**src/rtl/mem_arbiter_if.sv**
```systemverilog
// Requester and memory handshake bundle for mem_arbiter.
// The arbiter uses the slave modport; the surrounding system uses master.
interface mem_arbiter_if #(
    parameter int SIZE   = 8,
    parameter int ADDR_W = 8
);
    logic [2:0]          req;
    logic [2:0]          we;
    logic [2:0]          lock;
    logic [3*ADDR_W-1:0] addr;
    logic [3*SIZE-1:0]   wdata;
    logic [2:0]          gnt;
    logic [2:0]          done;
    logic [2:0]          err;
    logic [SIZE-1:0]     rdata;
    logic                mem_en;
    logic                mem_we;
    logic [ADDR_W-1:0]   mem_addr;
    logic [SIZE-1:0]     mem_wdata;
    logic [SIZE-1:0]     mem_rdata;
    logic                mem_ready;

    modport slave (
        input  req, we, lock, addr, wdata, mem_rdata, mem_ready,
        output gnt, done, err, rdata, mem_en, mem_we, mem_addr, mem_wdata
    );

    modport master (
        output req, we, lock, addr, wdata, mem_rdata, mem_ready,
        input  gnt, done, err, rdata, mem_en, mem_we, mem_addr, mem_wdata
    );
endinterface

```
**src/rtl/mem_arbiter.sv**
```systemverilog
// Three-port round-robin arbiter for the shared single-port memory, with a stall watchdog.
// Optional owner bus-lock re-grant is enabled by defining ARB_LOCK_EN.
module mem_arbiter #(
    parameter int SIZE    = 8,
    parameter int ADDR_W  = 8,
    parameter int TIMEOUT = 16
) (
    input  logic          clk,
    input  logic          rstn,
    mem_arbiter_if.slave  bus
);
    typedef enum logic {IDLE, BUSY} state_t;

    state_t            state, state_nx;
    logic [1:0]        ptr, ptr_nx;
    logic [1:0]        owner, owner_nx;
    logic [1:0]        win;
    logic              found;
    logic [7:0]        wdog, wdog_nx;
    logic [2:0]        gnt_q, gnt_nx;
    logic [2:0]        done_q, done_nx;
    logic [2:0]        err_q, err_nx;
    logic [SIZE-1:0]   rdata_q, rdata_nx;
    logic              mem_en_q, mem_en_nx;
    logic              mem_we_q, mem_we_nx;
    logic [ADDR_W-1:0] mem_addr_q, mem_addr_nx;
    logic [SIZE-1:0]   mem_wdata_q, mem_wdata_nx;
    logic              lock_hold, lock_hold_nx;

    function automatic logic [1:0] wrap3(input logic [1:0] p, input logic [1:0] k);
        logic [2:0] s;
        s = {1'b0, p} + {1'b0, k};
        return (s >= 3'd3) ? 2'(s - 3'd3) : s[1:0];
    endfunction

    // Scan from the farthest candidate to the nearest so the nearest set request wins.
    always_comb begin
        win   = ptr;
        found = 1'b0;
        for (int k = 2; k >= 0; k--) begin
            if (bus.req[wrap3(ptr, 2'(k))]) begin
                win   = wrap3(ptr, 2'(k));
                found = 1'b1;
            end
        end
`ifdef ARB_LOCK_EN
        if (lock_hold && bus.req[owner] && bus.lock[owner]) begin
            win   = owner;
            found = 1'b1;
        end
`endif
    end

`ifndef ARB_LOCK_EN
    logic unused_lock;
    assign unused_lock = ^{bus.lock, lock_hold};
`endif

    always_comb begin
        state_nx     = state;
        ptr_nx       = ptr;
        owner_nx     = owner;
        wdog_nx      = wdog;
        gnt_nx       = gnt_q;
        done_nx      = '0;
        err_nx       = '0;
        rdata_nx     = rdata_q;
        mem_en_nx    = mem_en_q;
        mem_we_nx    = mem_we_q;
        mem_addr_nx  = mem_addr_q;
        mem_wdata_nx = mem_wdata_q;
        lock_hold_nx = 1'b0;
        case (state)
            IDLE: begin
                if (found) begin
                    state_nx     = BUSY;
                    owner_nx     = win;
                    gnt_nx       = 3'b001 << win;
                    mem_en_nx    = 1'b1;
                    mem_we_nx    = bus.we[win];
                    mem_addr_nx  = bus.addr[win*ADDR_W +: ADDR_W];
                    mem_wdata_nx = bus.wdata[win*SIZE +: SIZE];
                    wdog_nx      = '0;
                end
            end
            BUSY: begin
                // mem_ready takes priority over a watchdog expiry in the same cycle.
                if (bus.mem_ready) begin
                    done_nx      = gnt_q;
                    if (!mem_we_q) rdata_nx = bus.mem_rdata;
                    state_nx     = IDLE;
                    gnt_nx       = '0;
                    mem_en_nx    = 1'b0;
                    ptr_nx       = wrap3(owner, 2'd1);
                    lock_hold_nx = 1'b1;
                end else if (TIMEOUT != 0 && ({1'b0, wdog} + 9'd1) == 9'(TIMEOUT)) begin
                    err_nx    = gnt_q;
                    state_nx  = IDLE;
                    gnt_nx    = '0;
                    mem_en_nx = 1'b0;
                    ptr_nx    = wrap3(owner, 2'd1);
                end else begin
                    wdog_nx = wdog + 8'd1;
                end
            end
            default: state_nx = IDLE;
        endcase
    end

    always_ff @(posedge clk) begin
        if (!rstn) begin
            state       <= IDLE;
            ptr         <= '0;
            owner       <= '0;
            wdog        <= '0;
            gnt_q       <= '0;
            done_q      <= '0;
            err_q       <= '0;
            rdata_q     <= '0;
            mem_en_q    <= 1'b0;
            mem_we_q    <= 1'b0;
            mem_addr_q  <= '0;
            mem_wdata_q <= '0;
            lock_hold   <= 1'b0;
        end else begin
            state       <= state_nx;
            ptr         <= ptr_nx;
            owner       <= owner_nx;
            wdog        <= wdog_nx;
            gnt_q       <= gnt_nx;
            done_q      <= done_nx;
            err_q       <= err_nx;
            rdata_q     <= rdata_nx;
            mem_en_q    <= mem_en_nx;
            mem_we_q    <= mem_we_nx;
            mem_addr_q  <= mem_addr_nx;
            mem_wdata_q <= mem_wdata_nx;
            lock_hold   <= lock_hold_nx;
        end
    end

    assign bus.gnt       = gnt_q;
    assign bus.done      = done_q;
    assign bus.err       = err_q;
    assign bus.rdata     = rdata_q;
    assign bus.mem_en    = mem_en_q;
    assign bus.mem_we    = mem_we_q;
    assign bus.mem_addr  = mem_addr_q;
    assign bus.mem_wdata = mem_wdata_q;
endmodule

```
**src/flat_wrapper.sv**
```systemverilog
// flat-port wrapper written by rule: the top's interface ports become plain ports
module mem_arbiter_flat 
#(
    parameter int SIZE    = 8,
    parameter int ADDR_W  = 8,
    parameter int TIMEOUT = 16
)
  (clk, rstn, bus_req, bus_we, bus_lock, bus_addr, bus_wdata, bus_mem_rdata, bus_mem_ready, bus_gnt, bus_done, bus_err, bus_rdata, bus_mem_en, bus_mem_we, bus_mem_addr, bus_mem_wdata);
  mem_arbiter_if #(.SIZE(SIZE), .ADDR_W(ADDR_W)) bus_i ();
  input  logic clk;
  input  logic rstn;
  input wire logic [$bits(bus_i.req)-1:0] bus_req;
  input wire logic [$bits(bus_i.we)-1:0] bus_we;
  input wire logic [$bits(bus_i.lock)-1:0] bus_lock;
  input wire logic [$bits(bus_i.addr)-1:0] bus_addr;
  input wire logic [$bits(bus_i.wdata)-1:0] bus_wdata;
  input wire logic [$bits(bus_i.mem_rdata)-1:0] bus_mem_rdata;
  input wire logic [$bits(bus_i.mem_ready)-1:0] bus_mem_ready;
  output wire logic [$bits(bus_i.gnt)-1:0] bus_gnt;
  output wire logic [$bits(bus_i.done)-1:0] bus_done;
  output wire logic [$bits(bus_i.err)-1:0] bus_err;
  output wire logic [$bits(bus_i.rdata)-1:0] bus_rdata;
  output wire logic [$bits(bus_i.mem_en)-1:0] bus_mem_en;
  output wire logic [$bits(bus_i.mem_we)-1:0] bus_mem_we;
  output wire logic [$bits(bus_i.mem_addr)-1:0] bus_mem_addr;
  output wire logic [$bits(bus_i.mem_wdata)-1:0] bus_mem_wdata;
  assign bus_i.req = bus_req;
  assign bus_i.we = bus_we;
  assign bus_i.lock = bus_lock;
  assign bus_i.addr = bus_addr;
  assign bus_i.wdata = bus_wdata;
  assign bus_i.mem_rdata = bus_mem_rdata;
  assign bus_i.mem_ready = bus_mem_ready;
  assign bus_gnt = bus_i.gnt;
  assign bus_done = bus_i.done;
  assign bus_err = bus_i.err;
  assign bus_rdata = bus_i.rdata;
  assign bus_mem_en = bus_i.mem_en;
  assign bus_mem_we = bus_i.mem_we;
  assign bus_mem_addr = bus_i.mem_addr;
  assign bus_mem_wdata = bus_i.mem_wdata;
  mem_arbiter #(.SIZE(SIZE), .ADDR_W(ADDR_W), .TIMEOUT(TIMEOUT)) u_core (.clk(clk), .rstn(rstn), .bus(bus_i));
endmodule
```
**config.mk**
```make
export PLATFORM = asap7
export DESIGN_NAME = mem_arbiter_flat
export DESIGN_NICKNAME = d
export VERILOG_FILES = /design/src/rtl/mem_arbiter_if.sv /design/src/rtl/mem_arbiter.sv /design/src/flat_wrapper.sv
export SDC_FILE = /design/constraint.sdc
export NUM_CORES = 1
export LEC_CHECK = 0
export BUFFER_PORTS_ARGS = -buffer_cell BUFx2_ASAP7_75t_R
export CORE_ASPECT_RATIO = 0.8
export CORE_MARGIN = 1.5
export CORE_UTILIZATION = 40
export CORNER = TC
export CTS_BUF_LIST = BUFx2_ASAP7_75t_R BUFx4_ASAP7_75t_R BUFx8_ASAP7_75t_R
export CTS_CLUSTER_DIAMETER = 8
export DETAILED_ROUTE_END_ITERATION = 6
export PLACE_DENSITY = 0.69
export SYNTH_ARGS = -nofsm -noshare
export SYNTH_HDL_FRONTEND = slang
export SYNTH_SLANG_ARGS = --single-unit
export TNS_END_PERCENT = 10
```
**constraint.sdc**
```tcl
# times in ps, capacitances in fF
create_clock -name clk -period 285 [get_ports clk]
set_clock_uncertainty 20 [all_clocks]
set_input_delay 57 -clock clk [delete_from_list [all_inputs] [get_ports clk]]
set_output_delay 57 -clock clk [all_outputs]
set_load 0.5 [all_outputs]
```
==> summary by stage, run 1 <==
Outcome
The run finished with clean final reports.

Floorplanning
The floorplan step defined a die boundary enclosing 146.2 sq um. The core area is 79.07 sq um. The floorplan has 29 rows. For this configuration, the core starts out at a cell density of 41.69%. The boundary pin count is 103.

The die height is 11.12 um. The die is around 13 um wide.

Timing
The final-report max-slew violation count came to 0. After layout, the worst path uses roughly 98% of the clock period. The minimum period implied by the final worst setup slack is roughly 280 ps. Timing would allow up to roughly 3600 MHz.

The post-layout worst setup margin is about 5.3 ps. The hold violation count in the final report is 0. The normalized max-slew margin is about three quarters. Setup repair after global routing left no endpoint under its margin. The number of endpoints failing setup at the final stage is 0.

For the pin with the worst max-slew slack, the measured transition is ~74 ps.

Critical path
Walking the worst path, the cells encountered are OR4x2 -> OR3x1 -> OR3x1 -> XOR2x2 -> AND2x2. The critical path's largest stage delay is around 64 ps. The slowest stage cell on the critical path is DFFHQNx1. Data arrives at the worst endpoint at slightly above 300 ps. The origin of the worst setup path is u_core.wdog[3]$_SDFFE_PN0P_. The top cell family by delay on the critical path is simple AND/OR/NAND/NOR gates.

The setup slack of the most critical reg-to-reg path is between 5 and 6 ps. The length in cells of the worst reg-to-reg path is 5. Among the stages of the critical path, the cell type that occurs most often is OR3x1. The type of the worst setup path is register to register. The worst register-to-register path ends at u_core.wdog[7]$_SDFFE_PN0P_. The total buffers and inverters traversed by the critical path is 0. The reg-to-reg startpoint is u_core.wdog[3]$_SDFFE_PN0P_. The highest net fanout along the worst path is 4. The launching element type of the critical path is a register. The endpoint required time on the critical path is 310 ps. The capturing element type of the critical path is a register.

Hold path
The path class of the tightest hold or removal check is input pin to register. The terminating pin of the worst hold path is u_core.bus.mem_addr[1]$_SDFFE_PN0P_. The worst hold path cell count is 2.

The worst hold path begins at bus_addr[1].

Yosys
Counting flops with an async set or reset pin after synthesis yields a share of 0%. Counting every instance in the synthesized netlist gives ~250. Counting flops and latches in the post-synthesis netlist gives 48. By area the synthesized netlist is led by DFFHQNx1, AO222x2, AO22x1. The count of synthesis-stage warnings from yosys is 1. Synthesis instantiated 31 different standard cells from the library. When the netlist entered floorplanning its net count stood at 315. In the synthesized netlist the dominant register cell turns out to be DFFHQNx1. In the post-synthesis netlist, the cell with the most instances is DFFHQNx1.

Summing the sequential cell areas from Yosys gives between 40% and 50% of the chip area. The biggest area consumer among synthesized cells is DFFHQNx1. The commonest cells after synthesis are DFFHQNx1, INVx1, AO21x1, AO222x2, AO22x1. The top cell type's share of synthesized area is 42.46%. Averaged over all synthesized cells, the footprint is ~0.13 sq um.

The synthesized area is ~33 sq um.

Detailed routing
The number of DRC violations after detailed-routing iteration 0 is 45. The sum of routed wire length over all layers is 845 um. The mean number of vias per cell is around 6.5. The sum of routed wire segments on M2 is ~330 um.

The DRC violation count after routing is 0. After detailed routing, the average wire length per cell comes to 1.956 um. In the detailed route, the total length drawn on M4 is between 70 and 80 um. In this run the remaining antenna-violating nets after routing total 0. The M3 layer wire length in the routed design is approximately 370 um. Detailed routing inserted a total of roughly 2800 vias. The number of detailed-routing iterations run before antenna repair is 2.

Layout
The layout cell share with drive strength beyond 1 is roughly 53%. The number of antenna diodes in the final layout is 0. The finished cells cover roughly 44 sq um.

In the final design database the tool counted approximately 440 nets. The area overhead of the layout relative to synthesis is 33.57%.

Clocking
The count of H-tree levels built during CTS is 2. The register clock-pin slew on the reported worst setup and hold paths is ~42 ps. The number of buffers created by CTS is 5. The buffer type at the clock tree root is BUFx2. The clock tree from TritonCTS is built.

The clock network latency to the later pin of the worst-skew pair is approximately 56 ps. Post-CTS repair changed the size of 0 cells. The longest clock path from root to sink contains 2 buffers.

Counting every sink on the clock net gives 48.

Power
In this run switching power makes up 27.43% of total power. Of the total power, combinational logic draws about a quarter. The analysis attributes to net switching a power of 111.1 uW. Across the VDD grid, the largest voltage drop is between 0.002 and 0.003 V. The total internal power is ~300 uW. The areal power density over the cells is just over 9000 nW/um^2. The leakage power summed over all cells is 0.03910 uW. The clock share of power is 20.6%. The sequential group share of total power is 54.9%.

Place
The half-perimeter wire length after detailed placement is 669.5 um. Input and output buffers added on the ports amount to 99. The worst setup timing slack at the placement stage is -0.4322 ps. The post-detailed-placement cell area is between 40 and 50 sq um. The weighted congestion at the end of routability-driven global placement is just over 0.5.

Global route
The largest net degree at the start of global routing is 19. The via count of the first global-routing pass is 2561. For this run, the total global-route usage over all layers was measured as 6.694%. The first global-routing pass estimated 1.263 mm of wire.

For this run the aggregate overflow at the end of global routing stands at 0.

Job
The number of violations of the max-capacitance limit is 0.
[sequential cells by signal (all words and copies together), names as in the netlist, 2 cells and up]
register and flops:
u_core.bus.done 3, u_core.bus.err 3, u_core.bus.gnt 3, u_core.bus.mem_addr 8
u_core.bus.mem_wdata 8, u_core.bus.rdata 8, u_core.owner 2, u_core.ptr 2
u_core.wdog 8
[layout make-up]
type,count,area [sq um]
fillers,433,35.04
multi-input cells,140,15.86
flip-flops and latches,48,14.00
repair buffers,132,9.900
inverters,47,2.070
well taps,58,1.691
clock buffers,5,0.3645
clock inverters,2,0.1458
[power groups by stage]
stage	Clock, uW	Combinational (uW)	Sequential, uW
final	83.6	99.3	222
after global routing	90.0	105	223
after CTS	84.9	95.4	222
after detailed placement	0	95.0	232
after global placement	0	94.3	231
after floorplan	0	60.7	230
[worst reg2reg max path: stages (launching register included)]
cell      delay (ps)
DFFHQNx1          64
OR4x2             58
OR3x1             41
OR3x1             34
XOR2x2            34
AND2x2            19
[layout by cell type (no fill, tap or decap), drive strengths merged, types with 3 or more instances in the layout]
cell type  synthesis  layout
AND3              12      12
NOR2               5       5
AO21              19      19
AO222             17      17
AND2              12      12
OR2                4       4
OA211             10      10
OR4                3       3
NAND2              9       9
OA21              10      10
AOI21              5       5
OR3                4       4
AO22              17      17
DFFHQN            48      48
INV               47      49
BUF               12     137
[timing repair]
action,CTS,global route
endpoints found under the setup margin,1,0
endpoints found under the hold margin,0,12
hold buffers,0,18
setup buffers,1,0
[cells by family after synthesis]
| kind of cell | after synthesis | share of synthesized area, % |
|---|---|---|
| compound gates | 84 | 31.98 |
| xor+xnor | 2 | 0.9730 |
| buf+inv | 59 | 9.421 |
| simple gates | 54 | 15.17 |
| flops | 48 | 42.46 |
[worst max-delay path by stage]
stage	end	slack (ps)	depth (start not counted)
2_1_floorplan	u_core.wdog[2]$_SDFFE_PN0P_	-1	6
3_3_place_gp	u_core.wdog[7]$_SDFFE_PN0P_	0.2	5
3_5_place_dp	u_core.wdog[7]$_SDFFE_PN0P_	-0.4	5
4_1_cts	u_core.wdog[7]$_SDFFE_PN0P_	7	5
5_1_grt	u_core.wdog[7]$_SDFFE_PN0P_	1	5
6_report	u_core.wdog[7]$_SDFFE_PN0P_	5	5
[per-layer routing]
metal / part of all wire [%] / GRT usage, % / vias up
M7: 0 / 0 / -
M6: 0 / 0 / 0
M5: 9.3 / 3.927 / 0
M4: 8.8 / 2.492 / 77
M3: 43 / 11.82 / 188
M2: 38 / 14.71 / 1428
M1: - / - / 1135
[per-stage QoR]
step	hold WS (ps)	std cells	power, uW	TNS (ps)	util, %
global route	0.01329	432	417.8	0	55.69
floorplan	42.50	247	290.4	-1.869	-
detailed placement	45.20	406	326.5	-0.4322	53.27
finish	3.460	432	405.1	0	55.69
CTS	0.06851	414	402.6	0	54.03
global placement	45.43	406	325.7	0	53.27
No activity file was read; power rests on OpenSTA's default activity.
==> run 2: changes to the inputs <==
--- a/config.mk
+++ b/config.mk
@@ -13,7 +13,8 @@
 export CTS_BUF_LIST = BUFx2_ASAP7_75t_R BUFx4_ASAP7_75t_R BUFx8_ASAP7_75t_R
 export CTS_CLUSTER_DIAMETER = 8
 export DETAILED_ROUTE_END_ITERATION = 6
-export PLACE_DENSITY = 0.69
+export MAX_ROUTING_LAYER = M5
+export PLACE_DENSITY = 0.66
 export SYNTH_ARGS = -nofsm -noshare
 export SYNTH_HDL_FRONTEND = slang
 export SYNTH_SLANG_ARGS = --single-unit
==> constraint.sdc (replaced) <==
# times in ps, capacitances in fF
create_clock -name clk -period 312 [get_ports clk]
set_clock_uncertainty 20 [all_clocks]
set_input_delay 62.4 -clock clk [delete_from_list [all_inputs] [get_ports clk]]
set_output_delay 62.4 -clock clk [all_outputs]
set_load 0.5 [all_outputs]
==> run 2 against run 1 <==
Count of clock-buffer cells in the layout unchanged. Power down 9.7%. Via count down 1.9%. Sequential cell count unchanged. Critical path depth unchanged. Sequential share of layout area up 1.3 points. Cell count down 5.1%. Clock power down 7.4%. Largest cell class unchanged.
==> summary by stage, run 2 (same netlist as run 1, synthesis figures left out) <==
Outcome
The run finished with clean final reports.

Detailed routing
The number of DRC violations after detailed-routing iteration 0 is 83 (+84%). The DRC violation count after routing came to 0 (unchanged). The number of detailed-routing iterations run before antenna repair is 4 (+2). The detailed-route wire length per cell is 2.022 um (+3.4%). The via count of the routed design was 2774 (-1.9%). The number of nets with antenna violations after routing was 0 (unchanged). The sum of routed wire length over all layers is 829 um (-1.9%). The mean number of vias per cell is 6.766 (+3.4%).

Timing
The actual slew at the worst max-slew pin is 74.54 ps (+0.1918 ps). The final setup TNS is 0 ps (unchanged). The minimum period implied by the final worst setup slack is 282.0 ps (+2.260 ps). The hold violation count in the final report was 0 (unchanged). The final worst-path cycle share is 90.38% (-7.8 points). The post-layout worst setup margin is 30.02 ps (+24.74 ps). Setup repair after global routing left no endpoint under its margin.

The number of endpoints failing setup at the final stage was 0 (unchanged). The highest achievable clock rate is 3546 MHz (-0.80%). The normalized max-slew margin is 76.71% (about the same). The final-report max-slew violation count is 0 (unchanged).

Clocking
The number of hold buffers added after CTS is 0 (unchanged). The post-CTS setup repair buffer count is 0 (-1). The register clock-pin slew on the reported worst setup and hold paths came to 44 ps (+2 ps).

The number of buffers on the longest clock path came to 2 (unchanged). The clock network latency to the later pin of the worst-skew pair was 56 ps (about the same). The number of instances resized during post-cts repair is 0 (unchanged). The number of buffers created by CTS is 5 (unchanged). The number of clock sinks is 48 (unchanged). The clock tree from TritonCTS is built. The count of H-tree levels built during CTS came to 2 (unchanged). The buffer type at the clock tree root is BUFx2.

Floorplanning
The effective utilization at floorplan is 41.69% (unchanged). The row count is 29 (unchanged). The die height is 11.12 um (unchanged). The horizontal die dimension is 13.15 um (unchanged). The full die area was 146.2 sq um (unchanged). The boundary pin count is 103 (unchanged). The core area is 79.07 sq um (unchanged).

Critical path
The critical path data arrival time is 311 ps (+6 ps). The critical path's largest stage delay is 65 ps (about the same). Traced cell by cell, the critical path runs through OR4x2 -> OR3x1 -> OR3x1 -> XOR2x2 -> AND2x2.

The capturing element type of the critical path is a register. The cell that appears most often on the critical path is OR3x1. The highest net fanout along the worst path is 5 (+1).

The endpoint required time on the critical path is 341 ps (+31 ps). The length in cells of the worst reg-to-reg path was 5 (unchanged). The worst setup path is of the register to register kind. The launching element type of the critical path is a register.

For this design, the slowest cell found on the critical path is DFFHQNx1.

Hold path
The worst hold path cell count is 2 (unchanged). The class of the most critical hold timing path is input pin to register.

Power
The total chip power was 365.8 uW (-9.7%). The maximum vdd ir drop is 0.003365 V (+20%). The areal power density over the cells is 8647 nW/um^2 (-6.0%). The leakage power summed over all cells came to 0.03710 uW (-5.1%).

Place
The weighted congestion at the end of routability-driven global placement was 0.5622 (+11%). The cell count after placement was 403 (-0.74%). The worst setup timing slack at the placement stage is 20.66 ps (+21.10 ps). The count of input and output buffers is 99 (unchanged). The half-perimeter wire length after detailed placement is 668.8 um (-0.10%).

Layout
The layout cell share with drive strength beyond 1 is 50.57% (-2.9 points). The area overhead of the layout relative to synthesis is 28.35%. The number of antenna repair diodes was 0 (unchanged). The most common library cell in the layout ignoring fill and taps is BUFx2.

The final non-filler cell total is 410 (-5.1%). In the layout the commonest cells are BUFx2, DFFHQNx1, INVx1. The number of nets in the layout is 420 (-5.0%).

Global route
The overall overflow remaining after global route is 0 (unchanged). The via count of the first global-routing pass is 2538 (-0.90%). The first-pass GRT wire length is 1.276 mm (+1.0%). The total global routing track utilization is 8.766% (+2.1 points). The largest net degree at the start of global routing is 21 (+2).

Job
The number of violations of the max-capacitance limit is 0 (unchanged).
-- run 2: cell count changes in the layout (fill, tap and decap cells not counted) --
cell | before | now
BUFx2 | 122 | 104
BUFx3 | 14 | 11
BUFx6f | 1 | 0
INVx2 | 2 | 1
INVx3 | 0 | 2
INVx4 | 1 | 0
-- run 2: worst paths after layout --
path                                  start                                   end  slack (ps)
max             u_core.wdog[3]$_SDFFE_PN0P_           u_core.wdog[7]$_SDFFE_PN0P_          30
max reg2reg     u_core.wdog[3]$_SDFFE_PN0P_           u_core.wdog[7]$_SDFFE_PN0P_          30
min                            bus_wdata[1]  u_core.bus.mem_wdata[1]$_SDFFE_PN0P_           7
min reg2reg  u_core.bus.gnt[2]$_SDFFE_PN0P_         u_core.bus.done[2]$_SDFF_PN0_          44
-- run 2: critical path: cells and delay by family, from the launching register on --
family / cells / cell delay [ps]
flip-flops: 1 / 65
XOR/XNOR: 1 / 34
AND/OR/NAND/NOR: 4 / 156
-- run 2: cell type report --
cell class	count	area (sq um)
Clock buffer	5	0.3645
Clock inverter	2	0.1458
Fill cell	447	36.76
Inverter	47	2.070
Multi-Input combinational cell	140	15.86
Sequential cell	48	14.00
Tap cell	58	1.691
Timing Repair Buffer	110	8.179
-- run 2: metal layers --
metal	part of all wire, %	global-route usage [%]	wire, um	vias up
M6	0	-	0	0
M4	9.8	2.174	81	75
M7	0	-	0	-
M5	13	5.113	104	0
M2	40	16.01	332	1400
M1	-	-	-	1091
M3	37	10.33	310	208
-- run 2: through the flow --
step           area, sq um  utilization, %  hold slack [ps]
2_1_floorplan        32.97               -            42.50
3_3_place_gp         41.80           52.87            46.35
3_5_place_dp         41.80           52.87            46.53
4_1_cts              42.31           53.51            6.338
5_1_grt              42.31           53.51            3.172
6_report             42.31           53.51            6.875
-- run 2: power by group --
| group | leakage (uW) | internal [uW] | switching (uW) |
|---|---|---|---|
| Sequential | 0.0107 | 198 | 5.39 |
| Combinational | 0.0259 | 48.3 | 37.1 |
| Clock | 0.000495 | 19.3 | 58.1 |
